File: src/rtl/mips_fetch_pkg.sv
// Shared fetch-side definitions: sequencer state encoding, opcodes, reset vector.
package mips_fetch_pkg;

    localparam int unsigned XLEN  = 32;
    localparam int unsigned OPC_W = 6;
    localparam int unsigned IMM_W = 16;

    typedef enum logic [1:0] {
        ST_RESET_WAIT = 2'd0,
        ST_RUN        = 2'd1,
        ST_HALT       = 2'd2
    } fetch_state_e;

    localparam logic [OPC_W-1:0] OP_J   = 6'h02;
    localparam logic [OPC_W-1:0] OP_BEQ = 6'h04;
    localparam logic [OPC_W-1:0] OP_BNE = 6'h05;

    localparam logic [XLEN-1:0] DEFAULT_RESET_VECTOR = 32'h0000_0000;

    // Branch displacement in bytes: sign-extended word offset.
    function automatic logic [XLEN-1:0] branch_offset(input logic [IMM_W-1:0] imm);
        return {{(XLEN-IMM_W-2){imm[IMM_W-1]}}, imm, 2'b00};
    endfunction

endpackage

File: src/rtl/pc_next_calc.sv
// Combinational next-PC selection: sequential, taken beq/bne, or j.
module pc_next_calc
    import mips_fetch_pkg::*;
(
    input  logic [XLEN-1:0] pc_i,
    input  logic [XLEN-1:0] instruction_i,
    input  logic            zero_i,
    output logic [XLEN-1:0] next_pc_c_o
);

    logic [XLEN-1:0]  pc4;
    logic [XLEN-1:0]  jump_tgt;
    logic [XLEN-1:0]  branch_tgt;
    logic [OPC_W-1:0] opcode;
    logic             branch_taken;

    always_comb begin
        opcode       = instruction_i[31:26];
        pc4          = pc_i + XLEN'(4);
        jump_tgt     = {pc4[31:28], instruction_i[25:0], 2'b00};
        branch_tgt   = pc4 + branch_offset(instruction_i[IMM_W-1:0]);
        branch_taken = ((opcode == OP_BEQ) && zero_i) ||
                       ((opcode == OP_BNE) && !zero_i);

        next_pc_c_o = pc4;
        if (opcode == OP_J) begin
            next_pc_c_o = jump_tgt;
        end else if (branch_taken) begin
            next_pc_c_o = branch_tgt;
        end
    end

endmodule

File: src/rtl/pc_sequencer.sv
// Fetch-side PC stage: PC register, run/halt FSM, retired and run-cycle counters.
module pc_sequencer
    import mips_fetch_pkg::*;
#(
    parameter logic [XLEN-1:0] RESET_VECTOR = DEFAULT_RESET_VECTOR,
    parameter int unsigned     CNT_W        = 32
) (
    input  logic             clk,
    input  logic             rst_n,
    input  logic             ready,
    input  logic [XLEN-1:0]  instruction,
    input  logic             zero,
    input  logic             halt_req,
    input  logic             resume,
    output logic [XLEN-1:0]  pc,
    output logic             pc_valid,
    output logic             halted,
    output logic [CNT_W-1:0] retired_cnt,
    output logic [CNT_W-1:0] cycle_cnt
);

    fetch_state_e     state_q,  state_d;
    logic [XLEN-1:0]  pc_q,     pc_d;
    logic             valid_q,  valid_d;
    logic             halted_q, halted_d;
    logic [CNT_W-1:0] ret_q,    ret_d;
    logic [CNT_W-1:0] cyc_q,    cyc_d;
    logic [XLEN-1:0]  next_pc;

    pc_next_calc u_pc_next_calc (
        .pc_i          (pc_q),
        .instruction_i (instruction),
        .zero_i        (zero),
        .next_pc_c_o   (next_pc)
    );

    // State register and all architectural outputs.
    always_ff @(posedge clk or negedge rst_n) begin
        if (!rst_n) begin
            state_q  <= ST_RESET_WAIT;
            pc_q     <= RESET_VECTOR;
            valid_q  <= 1'b0;
            halted_q <= 1'b0;
            ret_q    <= '0;
            cyc_q    <= '0;
        end else begin
            state_q  <= state_d;
            pc_q     <= pc_d;
            valid_q  <= valid_d;
            halted_q <= halted_d;
            ret_q    <= ret_d;
            cyc_q    <= cyc_d;
        end
    end

    // Next state; a stalled RUN cycle ignores redirect and halt_req entirely.
    always_comb begin
        state_d = state_q;
        pc_d    = pc_q;
        ret_d   = ret_q;
        cyc_d   = cyc_q;

        unique case (state_q)
            ST_RESET_WAIT: begin
                state_d = ST_RUN;
            end
            ST_RUN: begin
                cyc_d = cyc_q + CNT_W'(1);
                if (ready) begin
                    ret_d = ret_q + CNT_W'(1);
                    pc_d  = next_pc;
                    if (halt_req) begin
                        state_d = ST_HALT;
                    end
                end
            end
            ST_HALT: begin
                if (resume) begin
                    state_d = ST_RUN;
                end
            end
            default: begin
                state_d = ST_RESET_WAIT;
            end
        endcase

        valid_d  = (state_d == ST_RUN);
        halted_d = (state_d == ST_HALT);
    end

    assign pc          = pc_q;
    assign pc_valid    = valid_q;
    assign halted      = halted_q;
    assign retired_cnt = ret_q;
    assign cycle_cnt   = cyc_q;

endmodule

File: config.mk
export PLATFORM = ihp-sg13g2
export DESIGN_NAME = pc_sequencer
export DESIGN_NICKNAME = d
export VERILOG_FILES = /design/src/rtl/mips_fetch_pkg.sv /design/src/rtl/pc_next_calc.sv /design/src/rtl/pc_sequencer.sv
export SDC_FILE = /design/constraint.sdc
export NUM_CORES = 1
export LEC_CHECK = 0
export ABC_CLOCK_PERIOD_IN_PS = 3300
export BUFFER_PORTS_ARGS = -buffer_cell sg13g2_buf_4
export CORE_MARGIN = 25
export CORE_UTILIZATION = 35
export CTS_BUF_LIST = sg13g2_buf_8
export DETAILED_ROUTE_END_ITERATION = 16
export HOLD_SLACK_MARGIN = 0.08
export PLACE_DENSITY_LB_ADDON = 0.1
export SYNTH_ARGS = -nofsm -noshare
export SYNTH_HDL_FRONTEND = slang
export SYNTH_SLANG_ARGS = --single-unit
File: constraint.sdc
create_clock -name clk -period 3.3 [get_ports clk]
set_input_delay 0.495 -clock clk [delete_from_list [all_inputs] [get_ports clk]]
set_output_delay 0.495 -clock clk [all_outputs]
set_load 0.05 [all_outputs]
==> flow_summary.yaml, run 1 <==
outcome:
  status: "finished, violations left"
  violations: "max-fanout violations"
worst_setup_path:
  cp_top_family: "simple AND/OR/NAND/NOR gates"
  critPathLaunch: "pc[4]"
  r2r_slack_ns: 0.45
  max_stage_delay_ns: 0.35
  crit_slowest_cell: "nand3_1"
  crit_buf_inv: 2
  cp.arrival_ns: 2.95
  endpoint: "pc[31]"
  critPathKind: "reg2reg"
  critPathRequiredTime_ns: 3.41
  start_kind: "flop"
  crit_chain: "nand3_1 -> buf_1 -> nor4_1 -> xor2_1 -> nand2_1 -> and3_1 -> nand3_1 -> and4_1 -> buf_1 -> nor3_2 -> nand3b_1 -> a221oi_1 -> xor2_1"
  r2r_end: "pc[31]"
  cp-end-kind: "flop"
  cp.depth: 13
  rr_startpoint: "pc[4]"
  worstPathMaxFanout: 8
  worstRegToRegCells: 13
sta:
  hold_violations: 0
  finClkSkew_ns: 0.00817
  worst_slew_pin_slew_ns: 0.447
  drv_fanout: 1
  timing.final.ws_setup_ns: 0.452
  finalSetupViolations: 0
  fmax_ghz: 0.351
  holdWs_ns: 0.278
  fin_tns_setup_ns: 0
  maxSlewViolCount: 0
  post-route-min-period_ns: 2.85
  fin_crit_sh: 0.863
  rsz0062_at_grt: "no"
  slew_headroom: 0.822
clocking:
  post-cts-setup-buffers: 0
  cts-resized-gates: 0
  cts.path.max_buffers: 2
  path_clk_slew_ns: 0.03
  cts_tree: "built"
  clock_sinks: 96
  root_buffer: "buf_8"
  cts_inserted_buffers: 17
  cts.hold.buffers_added: 0
  clock_latency_ns: 0.23
  htreeDepth: 4
die:
  dieArea_um2: 56400
  fp-row-count: 49
  die_w_um: 237
  taps: 0
  core_um2: 34600
  io_pins: 136
  initial_core_util: 0.356
  dieHeight_um: 237
logic_synthesis:
  synth_area_leaders: "dfrbpq_1, xnor2_1, o21ai_1, nand2_1, xor2_1"
  synth_seq_cells: 96
  synth-main-ff-cell: "dfrbpq_1"
  yosysUniqueCellTypes: 34
  synth_compound_area_frac: 0.148
  ys_warn_count: 1
  syn_inst: 842
  yosys.area.top_type: "dfrbpq_1"
  synth_comb_area_leader: "simple AND/OR/NAND/NOR gates"
  netlist_area_um2: 12300
  ys_seq_area_frac: 0.382
  synth_xor_area_frac: 0.136
  yosysTopAreaCellShare: 0.382
  syn_area_per_cell_um2: 14.6
  synth-simple-area-share: 0.254
  muxShareOfSynthArea: 0.00885
global_route:
  grt_overflow: 0
  grt_use_total: 0.0680
  grt_max_degree: 17
  grt_pass1_vias: 6448
  antenna_found_initial: 0
  grt_pass1_wl_mm: 44.0
drt:
  vias: 6181
  remaining_drc_errors: 0
  drt_iter0_drc: 288
  firstDrtPassIters: 4
  route.metal3.wl_mm: 13.6
  wl_metal4_um: 640
  ant_nets: 0
  viasPerCell: 6.33
  wl_metal2_mm: 14.6
  wire_per_inst_um: 29.6
  routed_wl_mm: 28.8
layout:
  drive_gt1_frac: 0.166
  antennaDiodeCount: 0
  final_cell_mix: "buf_4, dfrbpq_1, xnor2_1"
  final_common_cell: "buf_4"
  area_growth_syn_to_layout_pct: 17.1
  nNetsFinal: 1016
  fillers: 2168
placed_design:
  dpl.hpwl_mm: 23.2
  dp_slack_ns: 0.456
  routabilityCongestion: 0.516
  port_buffers: 133
job:
  cap_violations: 0
pwr:
  ir_drop_v: 0.00716
  power_leakage_nw: 1340
  power_per_cell_area_nw_per_um2: 299
min_path:
  holdCritPathClass: "reg2reg"
[power by group]
| group | internal (W) | total (W) | switching [W] |
|---|---|---|---|
| Clock | 0.000376 | 0.000679 | 0.000303 |
| Combinational | 0.000598 | 0.00160 | 0.00100 |
| Sequential | 0.00185 | 0.00202 | 0.000175 |
[stage by stage]
step,power [W],instance area [µm²],utilization,std cells
2_1_floorplan,0.00317,12300,-,843
3_3_place_gp,0.00366,14000,0.405,959
3_5_place_dp,0.00365,14000,0.405,959
4_1_cts,0.00435,14400,0.416,976
5_1_grt,0.00455,14400,0.416,976
6_report,0.00431,14400,0.416,976
[flip-flops by register name, summed over array words and instances, names as in the netlist]
name,cells
cycle_cnt,32
pc,30
halted,1
state_q,1
retired_cnt,32
[layer usage]
| metal | up-vias | GRT usage | part of all wire |
|---|---|---|---|
| Metal1 | 3254 | - | - |
| Metal2 | 2849 | 0.158 | 0.51 |
| Metal3 | 76 | 0.118 | 0.47 |
| Metal4 | 2 | 0 | 0.022 |
| Metal5 | - | 0 | 0.00017 |
[cells in the mapped netlist, types with 3 or more instances]
library cell	count
a21o_1	11
a21oi_1	46
a221oi_1	22
a22oi_1	19
and2_1	23
and3_1	14
and4_1	11
buf_1	57
buf_2	9
buf_4	6
buf_8	3
dfrbpq_1	96
inv_1	39
mux2_1	6
nand2_1	78
nand2b_1	13
nand3_1	45
nand3b_1	6
nand4_1	21
nor2_1	47
nor2b_1	4
nor3_1	26
nor3_2	3
nor4_1	13
nor4_2	7
o21ai_1	80
or2_1	11
or3_1	5
or4_1	3
xnor2_1	82
xor2_1	33
[kinds of logic after synthesis]
| kind of cell | Yosys count |
|---|---|
| AO/OA/AOI/OAI | 179 |
| other | 1 |
| AND/OR/NAND/NOR | 331 |
| buffers and inverters | 114 |
| flip-flops | 96 |
| XOR/XNOR | 115 |
| multiplexers | 6 |
[worst min-delay path by stage]
stage	from	to	slack [ns]	cells after the start
finish	pc[31]	pc[31]	0.28	1
floorplan	pc[31]	pc[31]	0.41	1
global route	cycle_cnt[24]	cycle_cnt[24]	0.31	1
CTS	cycle_cnt[31]	cycle_cnt[31]	0.28	1
detailed placement	cycle_cnt[31]	cycle_cnt[31]	0.27	1
global placement	cycle_cnt[31]	cycle_cnt[31]	0.27	1
[cell type report]
class	instances	area [µm²]	share of cell area
flip-flops and latches	96	4700	0.327
inverters	39	212	0.0147
clock buffers	17	401	0.0278
multi-input cells	631	6720	0.467
repair buffers	191	2350	0.163
tie cells	2	14.5	0.00101
Note: power is estimated with default switching activity, not from simulation.
==> run 2, diff against run 1 <==
--- a/config.mk
+++ b/config.mk
@@ -13,6 +13,8 @@
 export DETAILED_ROUTE_END_ITERATION = 16
 export HOLD_SLACK_MARGIN = 0.08
 export PLACE_DENSITY_LB_ADDON = 0.1
+export REMOVE_ABC_BUFFERS = 1
+export SLEW_MARGIN = 15
 export SYNTH_ARGS = -nofsm -noshare
 export SYNTH_HDL_FRONTEND = slang
 export SYNTH_SLANG_ARGS = --single-unit
==> run 2 against run 1 <==
The run still ends with max-fanout violations unresolved. Count of clock-buffer cells in the layout stayed put. Fmax grew 2.3%. Sequential power barely moved. Design area is essentially flat. Utilization about the same. Via count up 0.24%. Die area unchanged. Critical path depth is 1 lower. Critical endpoint unchanged. Largest cell class unchanged.
==> flow_summary.yaml, run 2 (synthesis gave the netlist of run 1 again) <==
outcome:
  status: "finished, violations left"
  violations: "max-fanout violations"
worst_setup_path:
  crit_slowest_cell: "and4_1"
  crit_chain: "nand3_1 -> nor3_2 -> and4_1 -> and2_1 -> nand3_1 -> xnor2_1 -> nor2_1 -> nand4_1 -> nor3_2 -> nand3b_1 -> a221oi_1 -> xor2_1"
  cp.depth: 12
  worstPathMaxFanout: 8
  worstRegToRegCells: 12
  r2r_end: "pc[31]"
  critPathKind: "reg2reg"
  crit_buf_inv: 0
  cp-end-kind: "flop"
  rr_startpoint: "pc[4]"
  cp.arrival_ns: 2.90
  critPathRequiredTime_ns: 3.41
  r2r_slack_ns: 0.52
  cp_top_family: "simple AND/OR/NAND/NOR gates"
  start_kind: "flop"
  max_stage_delay_ns: 0.32
job:
  cap_violations: 0
pwr:
  power_leakage_nw: 1340
  ir_drop_v: 0.00266
  power_per_cell_area_nw_per_um2: 298
clocking:
  clock_sinks: 96
  cts.hold.buffers_added: 0
  cts_tree: "built"
  path_clk_slew_ns: 0.03
  cts_inserted_buffers: 17
  htreeDepth: 4
  cts-resized-gates: 0
  clock_latency_ns: 0.24
  root_buffer: "buf_8"
  cts.path.max_buffers: 2
  post-cts-setup-buffers: 0
drt:
  route.metal3.wl_mm: 13.4
  remaining_drc_errors: 0
  viasPerCell: 6.35
  routed_wl_mm: 28.5
  drt_iter0_drc: 344
  firstDrtPassIters: 4
  wl_metal4_um: 216
  wire_per_inst_um: 29.2
  vias: 6196
  ant_nets: 0
  wl_metal2_mm: 14.8
sta:
  fmax_ghz: 0.359
  hold_violations: 0
  drv_fanout: 1
  worst_slew_pin_slew_ns: 0.590
  maxSlewViolCount: 0
  finClkSkew_ns: 0.00951
  fin_crit_sh: 0.844
  post-route-min-period_ns: 2.78
  finalSetupViolations: 0
  slew_headroom: 0.765
  fin_tns_setup_ns: 0
  holdWs_ns: 0.280
  rsz0062_at_grt: "no"
layout:
  final_core_util: 0.416
  final_cell_mix: "buf_4, dfrbpq_1, xnor2_1"
  nNetsFinal: 1015
  area_growth_syn_to_layout_pct: 17.1
  antennaDiodeCount: 0
  final_common_cell: "buf_4"
  drive_gt1_frac: 0.168
die:
  core_um2: 34600
  io_pins: 136
  dieHeight_um: 237
  taps: 0
  die_w_um: 237
  dieArea_um2: 56400
  fp-row-count: 49
  initial_core_util: 0.356
placed_design:
  port_buffers: 133
  routabilityCongestion: 0.520
  dpl.hpwl_mm: 23.0
global_route:
  use_metal3: 0.114
  antenna_found_initial: 0
  grt_use_total: 0.0675
  grt_use_metal4: 0
  grt_pass1_wl_mm: 43.9
  grt_max_degree: 17
  use_metal2: 0.160
  grt_pass1_vias: 6469
  grt_overflow: 0
  grt-busiest-layer: "Metal2"
min_path:
  hold_depth: 1
  holdCritPathClass: "reg2reg"
  worstHoldStart: "cycle_cnt[31]"
  worstHoldEndpoint: "cycle_cnt[31]"
run 2: report_power, final:
group / total, W / internal [W] / switching, W
clock network: 0.000670 / 0.000375 / 0.000293
logic: 0.00160 / 0.000599 / 0.00100
registers: 0.00202 / 0.00185 / 0.000170
run 2: worst max path at each step:
stage                            to  startpoint  slack, ns
global route                 pc[31]       pc[4]       0.25
floorplan                    pc[31]       pc[2]       0.56
CTS                          pc[31]       pc[4]       0.52
global placement    retired_cnt[31]       ready       0.48
finish                       pc[31]       pc[4]       0.52
detailed placement  retired_cnt[31]       ready       0.43
run 2: per-stage QoR:
stage / cell area [µm²] / power (W) / instances / worst slack [ns]
final: 14400 / 0.00429 / 975 / 0.515
after global routing: 14400 / 0.00453 / 975 / 0.253
after CTS: 14400 / 0.00433 / 975 / 0.523
after detailed placement: 14000 / 0.00364 / 958 / 0.432
after global placement: 14000 / 0.00365 / 958 / 0.475
after floorplan: 11700 / 0.00307 / 768 / 0.557
run 2: metal layers:
metal | vias to the layer above | part of all wire
Metal5 | - | 0.000035
Metal4 | 2 | 0.0076
Metal3 | 69 | 0.47
Metal2 | 2873 | 0.52
Metal1 | 3252 | -
run 2: final cells by class:
cell class / instances / area (µm²)
flip-flops and latches: 96 / 4700
clock buffers: 17 / 401
multi-input cells: 631 / 6720
inverters: 39 / 212
tie cells: 2 / 14.5
repair buffers: 190 / 2350
fillers: 2175 / 20200
run 2: worst register-to-register path, stage by stage (launching register included):
cell,delay [ns]
dfrbpq_1,0.26
nand3_1,0.24
nor3_2,0.26
and4_1,0.32
and2_1,0.22
nand3_1,0.26
xnor2_1,0.22
nor2_1,0.13
nand4_1,0.14
nor3_2,0.17
nand3b_1,0.12
a221oi_1,0.18
xor2_1,0.13
==> run 3, diff against run 2 <==
--- a/config.mk
+++ b/config.mk
@@ -5,7 +5,8 @@
 export SDC_FILE = /design/constraint.sdc
 export NUM_CORES = 1
 export LEC_CHECK = 0
-export ABC_CLOCK_PERIOD_IN_PS = 3300
+export ABC_AREA = 1
+export ABC_CLOCK_PERIOD_IN_PS = 2400
 export BUFFER_PORTS_ARGS = -buffer_cell sg13g2_buf_4
 export CORE_MARGIN = 25
 export CORE_UTILIZATION = 35
==> constraint.sdc (replaced) <==
create_clock -name clk -period 2.4 [get_ports clk]
set_input_delay 0.36 -clock clk [delete_from_list [all_inputs] [get_ports clk]]
set_output_delay 0.36 -clock clk [all_outputs]
set_load 0.05 [all_outputs]
==> run 3 against run 2 <==
The run ends with max-fanout violations, negative setup slack unresolved. Wire length is 11% higher. Flip-flop and latch count stayed put. Fmax down 7.4%. Utilization increased by 18 points. Register-to-register slack lost 1.1 ns. Global-route usage increased by 1.7 points. Synthesized cell count fell by 10%. Critical path depth grew 22. Clock skew is 0.0027 ns lower. Total power rose by 72%.
==> flow_summary.yaml, run 3 <==
job:
  cap_violations: 0
die:
  initial_core_util: 0.361
  die_w_um: 225
  fp-row-count: 45
  dieHeight_um: 225
  dieArea_um2: 50400
  taps: 0
  io_pins: 136
  core_um2: 29600
placed_design:
  postPlaceCellArea_um2: 14400
  dpl.hpwl_mm: 21.5
  dpl.cell_count: 1136
  port_buffers: 133
  routabilityCongestion: 0.542
drt:
  ant_nets: 0
  firstDrtPassIters: 5
  viasPerCell: 5.11
  vias: 7420
  wire_per_inst_um: 21.7
  drt_iter0_drc: 412
  routed_wl_mm: 31.5
  remaining_drc_errors: 0
logic_synthesis:
  netlist_area_um2: 10700
  synth_area_leaders: "dfrbpq_1, xnor2_1, nand2_1, nor2_1, inv_1"
  yosysUniqueCellTypes: 31
  yosysTopAreaCellShare: 0.441
  yosys.area.top_type: "dfrbpq_1"
  syn_area_per_cell_um2: 14.1
  synth_seq_cells: 96
  netlist_top_cells_count: "nand2_1, inv_1, dfrbpq_1"
  syn_inst: 754
  ys_warn_count: 1
  synth-main-ff-cell: "dfrbpq_1"
  synth.most_common_cell: "nand2_1"
  ys_seq_area_frac: 0.441
pwr:
  power_leakage_nw: 858
  ir_drop_v: 0.0131
  power_per_cell_area_nw_per_um2: 420
sta:
  maxSlewViolCount: 0
  finalSetupViolations: 32
  drv_fanout: 1
  fin_crit_sh: 1.25
  slew_headroom: 0.848
  finClkSkew_ns: 0.00681
  hold_violations: 0
  fin_tns_setup_ns: -11.27
  fmax_ghz: 0.333
  post-route-min-period_ns: 3.01
  rsz0062_at_grt: "yes"
  timing.final.ws_setup_ns: -0.607
  worst_slew_pin_slew_ns: 0.382
worst_setup_path:
  worstPathMaxFanout: 3
  start_kind: "flop"
  path_common_cell: "nand2_2"
  critPathRequiredTime_ns: 2.52
  cp.arrival_ns: 3.12
  cp-end-kind: "flop"
  max_stage_delay_ns: 0.20
  critPathKind: "reg2reg"
  crit_slowest_cell: "dfrbpq_2"
layout:
  final_core_util: 0.595
  nNetsFinal: 1491
  fillers: 1676
  antennaDiodeCount: 0
  final_cell_count_no_fill: 1451
  drive_gt1_frac: 0.246
  final_common_cell: "buf_1"
  finish.instance_area_um2: 17600
  area_growth_syn_to_layout_pct: 64.9
  final_cell_mix: "buf_1, buf_4, inv_1"
clocking:
  cts.hold.buffers_added: 0
  path_clk_slew_ns: 0.03
  cts.path.max_buffers: 2
  clock_latency_ns: 0.24
  cts_inserted_buffers: 17
  clock_sinks: 96
  root_buffer: "buf_8"
  htreeDepth: 4
  cts_tree: "built"
outcome:
  status: "finished, violations left"
  violations: "max-fanout violations, negative setup slack"
global_route:
  grt_overflow: 0
  grt_use_total: 0.0850
  grt_pass1_wl_mm: 50.8
  grt_pass1_vias: 7783
  grt_max_degree: 17
  antenna_found_initial: 0
min_path:
  holdCritPathClass: "reg2reg"
==> run 3: cells by family after synthesis <==
logic type	share of synthesized area
compound gates	0.120
xor+xnor	0.120
buf+inv	0.0744
flops	0.441
other cells	0.000681
simple gates	0.245
==> run 3: worst max-delay path, delay by kind of cell (launching register included) <==
family	cells	cell delay, ns
simple gates	27	2.11
flops	1	0.20
buf+inv	5	0.29
xor+xnor	2	0.26
==> run 3: layout make-up <==
class / instances / area (µm²) / share of cell area
Clock buffer: 17 / 401 / 0.0228
Inverter: 108 / 619 / 0.0352
Multi-Input combinational cell: 527 / 5620 / 0.319
Sequential cell: 96 / 4710 / 0.268
Tie cell: 2 / 14.5 / 0.000825
Timing Repair Buffer: 701 / 6220 / 0.354
==> run 3: routing by layer <==
layer / wire length (µm) / track usage
Metal2: 17300 / 0.224
Metal3: 12800 / 0.124
Metal4: 1470 / 0.00300
Metal5: 9 / 0
==> run 3: what timing repair did <==
| item | CTS | global route |
|---|---|---|
| pin swaps | 51 | 77 |
| setup endpoints to repair | 25 | 47 |
| resized for setup | 78 | 102 |
| setup buffers | 339 | 124 |
==> run 3: power breakdown <==
part           switching, W  internal (W)
registers          0.000140       0.00259
logic               0.00208       0.00166
clock network      0.000399      0.000516
==> run 3: per-stage QoR <==
stage | power, W | hold slack (ns) | setup WS [ns]
global placement | 0.00552 | 0.270 | -0.476
floorplan | 0.00434 | 0.406 | -1.31
detailed placement | 0.00558 | 0.271 | -0.586
finish | 0.00738 | 0.282 | -0.607
CTS | 0.00719 | 0.272 | -0.571
global route | 0.00785 | 0.274 | -0.927
==> run 3: path summary, 6_finish.rpt <==
path	start	endpoint	slack (ns)	cells past startpoint
setup reg to reg	pc[2]	pc[31]	-0.61	34
max in group asynchronous	rst_n	retired_cnt[17]	1.52	3
setup / recovery	pc[2]	pc[31]	-0.61	34
hold reg to reg	retired_cnt[31]	retired_cnt[31]	0.28	1
min in group asynchronous	rst_n	cycle_cnt[12]	0.45	2
hold / removal	retired_cnt[31]	retired_cnt[31]	0.28	1
